File: src/rtl/fifo_read_serializer_pkg.sv
// -----------------------------------------------------------------------------
// fifo_read_serializer_pkg
// Shared definitions for the FIFO read-side serializer:
//   - FSM state encoding (IDLE / POP / LOAD / SEND)
//   - helpers that derive the beat count per word and the beat counter width
// Imported by the serializer RTL and by its testbench.
// -----------------------------------------------------------------------------
package fifo_read_serializer_pkg;

  typedef logic [1:0] state_t;

  localparam state_t ST_IDLE = 2'd0;
  localparam state_t ST_POP  = 2'd1;
  localparam state_t ST_LOAD = 2'd2;
  localparam state_t ST_SEND = 2'd3;

  // Number of OUT_WIDTH beats carried by one DATA_WIDTH word.
  function automatic int calc_beats(input int data_w, input int out_w);
    return data_w / out_w;
  endfunction

  // Beat counter width: clog2(beats), never less than one bit.
  function automatic int calc_cnt_w(input int beats);
    return (beats > 1) ? $clog2(beats) : 1;
  endfunction

endpackage

File: src/rtl/fifo_read_serializer.sv
// -----------------------------------------------------------------------------
// fifo_read_serializer
// Drains a synchronous FIFO one word at a time and streams each word out as
// DATA_WIDTH/OUT_WIDTH beats on a valid/ready interface.
//
// Ports:
//   clk            system clock, rising edge
//   rst            asynchronous active-low reset
//   enable         permission to start popping new words
//   fifo_empty     FIFO empty flag
//   fifo_data_out  FIFO read data, valid the cycle after a pop
//   fifo_cs        FIFO chip select (high only in POP)
//   fifo_rd_en     FIFO read enable (high only in POP)
//   out_valid      beat valid
//   out_ready      downstream ready
//   out_data       current beat
//   out_last       final beat of the current word
//   busy           high whenever the FSM is not IDLE
// -----------------------------------------------------------------------------
module fifo_read_serializer
  import fifo_read_serializer_pkg::*;
#(
  parameter int DATA_WIDTH = 32,
  parameter int OUT_WIDTH  = 8,
  parameter bit MSB_FIRST  = 1'b1
) (
  input  logic                  clk,
  input  logic                  rst,
  input  logic                  enable,
  input  logic                  fifo_empty,
  input  logic [DATA_WIDTH-1:0] fifo_data_out,
  output logic                  fifo_cs,
  output logic                  fifo_rd_en,
  output logic                  out_valid,
  input  logic                  out_ready,
  output logic [OUT_WIDTH-1:0]  out_data,
  output logic                  out_last,
  output logic                  busy
);

  localparam int BEATS = calc_beats(DATA_WIDTH, OUT_WIDTH);
  localparam int CNT_W = calc_cnt_w(BEATS);
  localparam logic [CNT_W-1:0] LAST_CNT = CNT_W'(BEATS - 1);

  state_t                state_q, state_d;
  logic [DATA_WIDTH-1:0] shift_q, shift_d;
  logic [CNT_W-1:0]      cnt_q, cnt_d;

  logic                  start_ok;
  logic                  xfer;
  logic                  last_beat;
  logic [OUT_WIDTH-1:0]  head;

  assign start_ok  = enable && !fifo_empty;
  assign xfer      = (state_q == ST_SEND) && out_ready;
  assign last_beat = (cnt_q == LAST_CNT);

  // The beat on the wire is always the slice at the send end of the shift
  // register; shifting toward that end exposes the next slice.
  assign head = MSB_FIRST ? shift_q[DATA_WIDTH-1 -: OUT_WIDTH]
                          : shift_q[OUT_WIDTH-1:0];

  // State register
  always_ff @(posedge clk or negedge rst) begin
    if (!rst) begin
      state_q <= ST_IDLE;
    end else begin
      state_q <= state_d;
    end
  end

  // Next-state logic
  always_comb begin
    state_d = state_q;
    case (state_q)
      ST_IDLE: if (start_ok) state_d = ST_POP;
      ST_POP:  state_d = ST_LOAD;
      ST_LOAD: state_d = ST_SEND;
      ST_SEND: begin
        // Chaining straight into POP on the final beat keeps throughput at
        // BEATS+2 cycles per word.
        if (xfer && last_beat) begin
          state_d = start_ok ? ST_POP : ST_IDLE;
        end
      end
      default: state_d = ST_IDLE;
    endcase
  end

  // Outputs decode the state directly so the FIFO sees cs/rd_en in the same
  // cycle the FSM is in POP.
  always_comb begin
    fifo_cs    = (state_q == ST_POP);
    fifo_rd_en = (state_q == ST_POP);
    out_valid  = (state_q == ST_SEND);
    out_last   = (state_q == ST_SEND) && last_beat;
    out_data   = (state_q == ST_SEND) ? head : '0;
    busy       = (state_q != ST_IDLE);
  end

  // Shift register and beat counter next-state
  always_comb begin
    shift_d = shift_q;
    cnt_d   = cnt_q;
    if (state_q == ST_LOAD) begin
      shift_d = fifo_data_out;
      cnt_d   = '0;
    end else if (xfer && !last_beat) begin
      shift_d = MSB_FIRST ? (shift_q << OUT_WIDTH) : (shift_q >> OUT_WIDTH);
      cnt_d   = cnt_q + 1'b1;
    end
  end

  always_ff @(posedge clk or negedge rst) begin
    if (!rst) begin
      shift_q <= '0;
      cnt_q   <= '0;
    end else begin
      shift_q <= shift_d;
      cnt_q   <= cnt_d;
    end
  end

endmodule

File: config.mk
export PLATFORM = asap7
export DESIGN_NAME = fifo_read_serializer
export DESIGN_NICKNAME = d
export VERILOG_FILES = /design/src/rtl/fifo_read_serializer_pkg.sv /design/src/rtl/fifo_read_serializer.sv
export SDC_FILE = /design/constraint.sdc
export NUM_CORES = 1
export LEC_CHECK = 0
export BUFFER_PORTS_ARGS = -buffer_cell BUFx2_ASAP7_75t_R
export CAP_MARGIN = 0
export CORE_UTILIZATION = 29
export CORNER = WC
export DETAILED_ROUTE_END_ITERATION = 16
export RECOVER_POWER = 25
export SLEW_MARGIN = 20
export SYNTH_ARGS = -nofsm -noshare
export SYNTH_HDL_FRONTEND = slang
export SYNTH_SLANG_ARGS = --single-unit
File: constraint.sdc
# times in ps, capacitances in fF
create_clock -name clk -period 420 [get_ports clk]
set_input_delay 42 -clock clk [delete_from_list [all_inputs] [get_ports clk]]
set_output_delay 42 -clock clk [all_outputs]
set_load 1 [all_outputs]
==> results of run 1 <==
power by group:
part	total (uW)	switching [uW]	leakage (uW)	internal [uW]
Sequential	166	29.0	0.0891	137
Clock	48.7	25.9	0.0124	22.8
Combinational	242	116	0.216	125
Total	456	171	0.318	285
sequential cells by signal (all words and copies together) (netlist names):
register  count
state_q       2
cnt_q         2
shift_q      32
cells in the mapped netlist, drive strengths merged:
master | n | share of area
TIEHI | 1 | 0.0015
OA211 | 24 | 0.097
OA21 | 5 | 0.018
INV | 38 | 0.058
BUF | 25 | 0.078
OR2 | 1 | 0.0030
AO32 | 8 | 0.032
AO21 | 25 | 0.075
NAND2 | 4 | 0.012
AOI21 | 27 | 0.11
DFFASRHQN | 36 | 0.47
AND3 | 2 | 0.0060
OR3 | 1 | 0.0030
AND2 | 2 | 0.0060
OR4 | 1 | 0.0035
NOR2 | 9 | 0.027
routing by layer:
metal	track usage	wire (um)
M7	0	0
M6	0	0
M5	0.01599	22
M4	0.02172	52
M3	0.08784	253
M2	0.1084	225
critical path, cell delays in order (launching register included):
cell and delay, ps:
DFFASRHQNx1 118, OR2x2 50, BUFx2 52, NOR2x1 22, BUFx2 31
cells in the final DEF, fill, tap and decap left out, types with 5 or more instances in the layout:
cell type    Yosys  layout
AO21x1          25      25
AO32x1           8       8
AOI21x1         27      27
BUFx2           18      78
DFFASRHQNx1     36      36
INVx1           37      37
NOR2x1           9       9
OA211x2         24      24
OA21x2           5       5
TIEHIx1          1      36
worst max-delay path by stage:
| stage | start | endpoint | cells past startpoint | slack [ps] |
|---|---|---|---|---|
| floorplan | state_q[1] | shift_q[4] | 6 | 55 |
| global placement | state_q[1] | shift_q[14] | 5 | 54 |
| detailed placement | state_q[1] | shift_q[14] | 5 | 51 |
| CTS | state_q[1] | out_data[6] | 4 | 2 |
| global route | state_q[0] | fifo_rd_en | 4 | 7 |
| finish | state_q[1] | out_data[6] | 4 | 25 |
layout make-up:
cell class	instances	area [sq um]	share of cell area
Inverter	38	1.691	0.04572
Sequential cell	36	13.65	0.3689
Clock inverter	1	0.07290	0.001971
Clock buffer	7	0.7144	0.01931
Tie cell	36	1.575	0.04257
Timing Repair Buffer	77	5.847	0.1581
Multi-Input combinational cell	109	11.34	0.3067
Tap cell	72	2.100	0.05676
per-stage QoR:
| stage | setup slack, ps | instances | power [uW] | utilization |
|---|---|---|---|---|
| 2_1_floorplan | 54.65 | 244 | 385.3 | - |
| 3_3_place_gp | 53.54 | 349 | 406.3 | 0.3598 |
| 3_5_place_dp | 51.21 | 349 | 408.6 | 0.3598 |
| 4_1_cts | 1.643 | 369 | 458.3 | 0.3770 |
| 5_1_grt | 6.540 | 376 | 478.5 | 0.3830 |
| 6_report | 25.02 | 376 | 456.5 | 0.3830 |
what timing repair did:
item / in CTS / in global routing
hold buffers: 10 / 3
setup endpoints to repair: 10 / 9
pin swaps: 0 / 0
setup buffers: 2 / 1
cloned: 0 / 0
hold endpoints to repair: 9 / 15
cell families after synthesis:
family	count (synthesis)	synth area share
other	1	0.001508
AOI/OAI and AO/OA	89	0.3303
and+or+nand+nor	20	0.06083
buffers and inverters	63	0.1368
DFF	36	0.4706
==> summary.md, run 1 <==
| Metric | Value |
|---|---|
| Outcome | finished clean |
| Number of synthesized register bits | 36 |
| R2R Setup Slk | 44 ps |
| First-pass GRT wire length | 913 um |
| Row cnt | 36 |
| Leakage Power | 0.3177 uW |
| CTS tree | done |
| CP Max Fanout | 9 |
| GRT overflow | 0 |
| Worst Reg-to-Reg Cells | 4 |
| DR pass1 iterations | 4 |
| CTS buffer count | 5 |
| Unrepaired setup endpoints after global routing | no |
| Hold Slack | 7.716 ps |
| Drt wl/cell | 1.473 um |
| DR vias/cell | 5.654 |
| Synth Area per Inst | 0.1388 sq um |
| Vias in the first global route | 2009 |
| Root Driver | BUFx2 |
| Final setup violating endpoints | 0 |
| Die Wd | 12.00 um |
| Highest clock rate | 2532 MHz |
| CTS Buffer Depth | 2 |
| Reg2reg end | shift_q[13] |
| Initial Utilization | 0.3003 |
| # DRC | 0 |
| N_diodes | 0 |
| Period utilization | 0.9404 |
| Final min period | 395.0 ps |
| Worst Path Required | 378 ps |
| # IOs | 50 |
| Fillers | 514 |
| Final Max Slew Viols | 0 |
| Final antenna-violating net count | 0 |
| Final HPWL DP | 400.5 um |
| CP Capture Type | output pin |
| Clock skew | 7.947 ps |
| Final setup TNS | 0 ps |
| Post-CTS resize count | 0 |
| YS warnings | 1 |
| Via count | 2126 |
| Clock-pin slew on the worst setup and hold paths | 52 ps |
| Register area share after synthesis | 0.4706 |
| Final Hold Vio Count | 0 |
| Worst vdd ir | 0.003283 V |
| Die height | 12.00 um |
| Hold Path Origin | out_ready |
| Share of layout cells above drive strength 1 | 0.3882 |
| Count of cell types in the netlist | 19 |
| Hold-critical path depth | 3 |
| # H-tree levels | 2 |
| Total wire length | 554 um |
| Die area | 144.0 sq um |
| Clock sinks | 36 |
| GRT Total Usage | 0.04750 |
| Slew margin rel. | 0.6209 |
| Post-DP Area | 34.74 sq um |
| Gate Count Post-Synth | 209 |
| PwrDens | 12340 mW/mm^2 |
| Routability cong. | 0.5125 |
| Worst Max-Slew Pin Slew | 121.3 ps |
| Cell area after synthesis | 29.00 sq um |
| Core area | 96.58 sq um |
| Clk Latency, worst-skew pair | 77 ps |
| Startpoint Class | flip-flop |
| WHS Endpoint | cnt_q[0] |
| Critical path class | flip-flop to output pin |
| Port buffer count | 49 |
| Largest net degree at the start of global routing | 37 |
| # Max-Cap Violations | 0 |
| WP data arrival | 353 ps |
| Worst R2R Start | cnt_q[1] |
| Iteration-0 DRC Markers | 21 |
| Non-Filler Cell Area, Final | 36.99 sq um |
| P&R area growth vs syn | 27.55% |
| Fin nets | 340 |
| Worst Hold Class | primary input to flip-flop |
Note: power is estimated with default switching activity, not from simulation.
==> inputs of run 2 (changes only) <==
Settings changed: HOLD_SLACK_MARGIN set to 12.0.
==> run 2 against run 1 <==
  * Combinational power about the same
  * Final cell count increased by 1.3%
  * Global-route usage barely moved
  * Sequential share of layout area decreased by 0.36 points
  * Wire length rose by 0.90%
  * Worst hold slack better by 6.9 ps
  * Sequential power about the same
  * First-iteration DRC count is 19% higher
  * Utilization is 0.38 points higher
  * Non-clock buffer count rose by 5
  * Clock skew up 0.066 ps
  * Highest routed layer unchanged
==> summary.md, run 2 (synthesis gave the netlist of run 1 again) <==
| Metric | Value |
|---|---|
| Outcome | finished clean |
| Leakage Power | 0.3226 uW |
| DR vias/cell | 5.661 |
| Clock skew | 8.013 ps |
| Final HPWL DP | 400.5 um |
| Reg2reg end | shift_q[14] |
| # Max-Cap Violations | 0 |
| CP Max Fanout | 9 |
| Share of layout cells above drive strength 1 | 0.3981 |
| WL M4 | 48 um |
| Die area | 144.0 sq um |
| CTS Buffer Depth | 2 |
| Initial Utilization | 0.3003 |
| Startpoint Class | flip-flop |
| Clock sinks | 36 |
| Worst Reg-to-Reg Cells | 4 |
| Routed wl M3 | 255 um |
| WHS Endpoint | shift_q[8] |
| Flop pwr share | 0.362 |
| CP cell instances | OR2x2, BUFx2, NOR2x1, BUFx2 |
| Routability cong. | 0.5125 |
| Final antenna-violating net count | 0 |
| # IOs | 50 |
| Most common library cell in the layout ignoring fill and taps | BUFx2 |
| Hold Slack | 14.64 ps |
| Final Hold Vio Count | 0 |
| Multi-input logic area | 11.34 sq um |
| Highest clock rate | 2523 MHz |
| Number of buffers and inverters on the critical path | 2 |
| Worst Hold Class | primary input to flip-flop |
| Combinational share of power | 0.532 |
| Vias in the first global route | 2035 |
| Fillers | 514 |
| Worst R2R Start | cnt_q[1] |
| Total wire length | 559 um |
| R2R Setup Slk | 44 ps |
| Hold-critical path depth | 4 |
| DR pass1 iterations | 4 |
| Final Max Slew Viols | 0 |
| Worst vdd ir | 0.003291 V |
| CTS tree | done |
| Unrepaired setup endpoints after global routing | no |
| P_sw | 171.6 uW |
| Die Wd | 12.00 um |
| CTS buffer count | 5 |
| Slowest stage delay, CP | 118 ps |
| Clk pwr share | 0.106 |
| Fin nets | 345 |
| Root Driver | BUFx2 |
| Drt wl/cell | 1.467 um |
| # DRC | 0 |
| Hold Path Origin | fifo_data_out[8] |
| Max reg flops | 32 |
| Final setup violating endpoints | 0 |
| Worst Max-Slew Pin Slew | 121.8 ps |
| CP max-delay cell | DFFASRHQNx1 |
| Clock-pin slew on the worst setup and hold paths | 52 ps |
| Core area | 96.58 sq um |
| Critical path's top delay family | flip-flops |
| Largest net degree at the start of global routing | 37 |
| Crit path top cell by count | BUFx2 |
| # H-tree levels | 2 |
| GRT Total Usage | 0.04765 |
| P&R area growth vs syn | 28.81% |
| Port buffer count | 49 |
| Final min period | 396.4 ps |
| Pint | 286.8 uW |
| WP data arrival | 354 ps |
| Final setup TNS | 0 ps |
| PwrDens | 12280 mW/mm^2 |
| Critical path class | flip-flop to output pin |
| Row cnt | 36 |
| Post-CTS resize count | 0 |
| Slew margin rel. | 0.6194 |
| M2 WL | 230 um |
| Iteration-0 DRC Markers | 25 |
| Max layer used | M5 |
| Period utilization | 0.9438 |
| GRT overflow | 0 |
| N_diodes | 0 |
| Reg with most FFs | shift_q |
| Worst Path Required | 378 ps |
| CP Capture Type | output pin |
| First-pass GRT wire length | 919 um |
| Switching share of power | 0.3741 |
| Clk Latency, worst-skew pair | 77 ps |
| Most frequent cells in the layout | 83 x BUFx2, 37 x INVx1, 36 x DFFASRHQNx1, 36 x TIEHIx1, 27 x AOI21x1 |
| Register area | 13.65 sq um |
| Biggest regs | shift_q x32, cnt_q x2, state_q x2 |
| Die height | 12.00 um |
| Via count | 2157 |
==> run 2: per-layer routing <==
metal  up-vias  GRT usage
M1         858          -
M2        1171     0.1094
M3         102    0.08888
M4          26    0.02009
M5           0    0.01599
M6           0          0
M7           -          0
==> run 2: timing repair <==
action | 4_1_cts | 5_1_grt
hold endpoints to repair | 48 | 7
setup buffers | 2 | 1
pin swaps | 0 | 0
endpoints found under the setup margin | 10 | 9
hold buffers | 15 | 3
==> run 2: final cells by class <==
type	count	share of cell area
flip-flops and latches	36	0.3653
multi-input cells	109	0.3037
tie cells	36	0.04215
clock buffers	7	0.01913
repair buffers	82	0.1663
well taps	72	0.05621
inverters	38	0.04528
clock inverters	1	0.001952
==> run 2: power groups by stage <==
stage	sequential, uW	combinational, uW	clock [uW]
4_1_cts	167	244	49.4
5_1_grt	169	261	51.5
2_1_floorplan	166	220	0
3_5_place_dp	170	238	0
6_report	166	244	48.6
3_3_place_gp	170	236	0
==> run 2: worst max path at each step <==
stage               start           to  cells after the start
5_1_grt        state_q[0]   fifo_rd_en                      4
3_3_place_gp   state_q[1]  shift_q[14]                      5
4_1_cts        state_q[1]  out_data[6]                      4
6_report       state_q[1]  out_data[6]                      4
3_5_place_dp   state_q[1]  shift_q[14]                      5
2_1_floorplan  state_q[1]   shift_q[4]                      6
==> run 2: through the flow <==
step	std cells	utilization	cell area, sq um	power (uW)	setup WS, ps
after floorplan	244	-	30.53	385.3	54.65
after global placement	349	0.3598	34.74	406.3	53.54
after detailed placement	349	0.3598	34.74	408.6	51.21
after CTS	374	0.3807	36.77	460.3	1.643
after global routing	381	0.3868	37.35	480.6	6.540
final	381	0.3868	37.35	458.7	23.60
==> run 2: worst min-delay path, stage by stage <==
cell and delay [ps]:
BUFx2 23, INVx1 11, OA211x2 36, AOI21x1 11
==> inputs of run 3 (changes only) <==
Settings changed: RECOVER_POWER 25 to unset, REMOVE_ABC_BUFFERS set to 1.
==> run 3 against run 2 <==
  * First-iteration DRC count grew 4.0%
  * Via count grew 0.28%
  * Clock skew shrank 1.3 ps
  * Global-route usage grew 0.13 points
  * Sequential share of layout area shrank 0.17 points
  * Final cell count is the same
  * Critical path depth grew 2
  * Highest routed layer unchanged
  * Final area grew 0.47%
  * Die area is the same
  * Count of clock-buffer cells in the layout is the same
==> summary.md, run 3 (synthesis gave the netlist of run 1 again) <==
| Metric | Value |
|---|---|
| Final antenna-violating net count | 0 |
| Final Max Slew Viols | 0 |
| Final setup TNS | 0 ps |
| Final setup violating endpoints | 0 |
| Via count | 2163 |
| WP data arrival | 452 ps |
| DR pass1 iterations | 3 |
| Critical path's top delay family | buffers and inverters |
| Die area | 144.0 sq um |
| Startpoint Class | flip-flop |
| Slew margin rel. | 0.5215 |
| Initial Utilization | 0.3003 |
| Leakage Power | 0.3277 uW |
| Routability cong. | 0.5186 |
| Vias in the first global route | 2014 |
| CTS tree | done |
| Biggest regs | shift_q x32, cnt_q x2, state_q x2 |
| CP Capture Type | flip-flop |
| First-pass GRT wire length | 924 um |
| PwrDens | 12210 mW/mm^2 |
| Final min period | 404.0 ps |
| Outcome | finished clean |
| Die height | 12.00 um |
| Reg2reg end | shift_q[31] |
| Unrepaired setup endpoints after global routing | no |
| Hold Slack | 15.68 ps |
| CP Launch Point | state_q[1] |
| Worst Reg-to-Reg Cells | 6 |
| Row cnt | 36 |
| Fin util | 0.3886 |
| # Max-Cap Violations | 0 |
| Clock-pin slew on the worst setup and hold paths | 49 ps |
| Share of layout cells above drive strength 1 | 0.3981 |
| Reg with most FFs | shift_q |
| Drt wl/cell | 1.449 um |
| N_diodes | 0 |
| Non-Filler Instances | 381 |
| Most common library cell in the layout ignoring fill and taps | BUFx2 |
| # H-tree levels | 2 |
| CP Max Fanout | 21 |
| CTS Buffer Depth | 2 |
| CTS buffer count | 5 |
| Worst vdd ir | 0.003339 V |
| Number of buffers and inverters on the critical path | 3 |
| Highest clock rate | 2475 MHz |
| Critical Path End | shift_q[31] |
| GRT Total Usage | 0.04897 |
| Core area | 96.58 sq um |
| Clk Latency, worst-skew pair | 77 ps |
| Routed wl M3 | 260 um |
| Worst Max-Slew Pin Slew | 153.1 ps |
| Period utilization | 0.9618 |
| Port buffer count | 49 |
| Largest net degree at the start of global routing | 37 |
| Clock sinks | 36 |
| # IOs | 50 |
| Fin nets | 346 |
| Iteration-0 DRC Markers | 26 |
| DR vias/cell | 5.677 |
| Slowest stage delay, CP | 100 ps |
| Final Hold Vio Count | 0 |
| Crit path depth | 6 |
| Die Wd | 12.00 um |
| GRT overflow | 0 |
| P&R area growth vs syn | 29.41% |
| M2 WL | 220 um |
| Root Driver | BUFx2 |
| Final HPWL DP | 389.5 um |
| WL M4 | 38 um |
| R2R Setup Slk | 16 ps |
| Total wire length | 552 um |
| Worst R2R Start | state_q[1] |
| Worst Hold Class | primary input to flip-flop |
| Worst Path Required | 468 ps |
| # placed instances | 349 |
| CP cell instances | BUFx2, INVx3, NAND2x1, OA21x2, BUFx6f, AOI21x1 |
| Clock skew | 6.757 ps |
| Fillers | 552 |
| Most frequent cells in the layout | 80 x BUFx2, 37 x INVx1, 36 x DFFASRHQNx1, 36 x TIEHIx1, 27 x AOI21x1 |
| Critical path class | flip-flop to flip-flop |
| # DRC | 0 |
| Max reg flops | 32 |
| CP max-delay cell | DFFASRHQNx1 |
-- run 3: cell types whose count changed in the layout (fill, tap and decap cells not counted) --
cell    previous run  this run
BUFx10             0         1
BUFx2             83        80
BUFx3              1         4
INVx3              2         1
-- run 3: worst min-delay path by stage --
stage	from	to	slack, ps	cells after the start
final	fifo_data_out[15]	shift_q[15]	16	4
after floorplan	rst	cnt_q[0]	14	0
after CTS	fifo_data_out[11]	shift_q[11]	13	4
after global routing	fifo_data_out[31]	shift_q[31]	12	4
after detailed placement	shift_q[21]	shift_q[21]	84	1
after global placement	shift_q[21]	shift_q[21]	83	1
-- run 3: timing repair --
item,CTS,global route
setup buffers,2,0
cloned,0,0
setup endpoints to repair,9,9
hold buffers,13,8
hold endpoints to repair,46,14
resized for setup,0,1
-- run 3: per-layer routing --
layer,GRT usage,vias up,share of wire
M4,0.01901,33,0.069
M5,0.02413,0,0.056
M6,0,0,0
M1,-,859,-
M3,0.08847,97,0.47
M2,0.1104,1174,0.40
M7,0,-,0
-- run 3: worst reg2reg max path: stages, from the launching register on --
cell         delay [ps]
DFFASRHQNx1         100
BUFx2                41
INVx3                31
NAND2x1              33
OA21x2               92
BUFx6f               59
AOI21x1              20
-- run 3: power by group --
part           switching, uW  internal, uW  total, uW  leakage [uW]
Combinational            117           128        245         0.227
Clock                   24.6          22.0       46.6        0.0113
Sequential              29.0           137        166        0.0891
Total                    171           287        458         0.328
-- run 3: final cells by class --
class                      count  area [sq um]  area share
tap                           72         2.100     0.05594
timing repair buffer          83         6.459      0.1721
clock buffer                   7        0.7144     0.01904
sequential                    36         13.65      0.3636
inverter                      38         1.691     0.04507
tie                           36         1.575     0.04196
multi-input combinational    109         11.34      0.3023
-- run 3: per-stage QoR --
step / total power [uW] / area (sq um) / setup WS [ps]
after floorplan: 349.0 / 28.26 / -208.5
after global placement: 407.0 / 34.76 / 39.68
after detailed placement: 409.1 / 34.76 / 36.26
after CTS: 459.0 / 36.58 / 8.344
after global routing: 479.9 / 37.53 / 1.965
final: 458.1 / 37.53 / 16.04
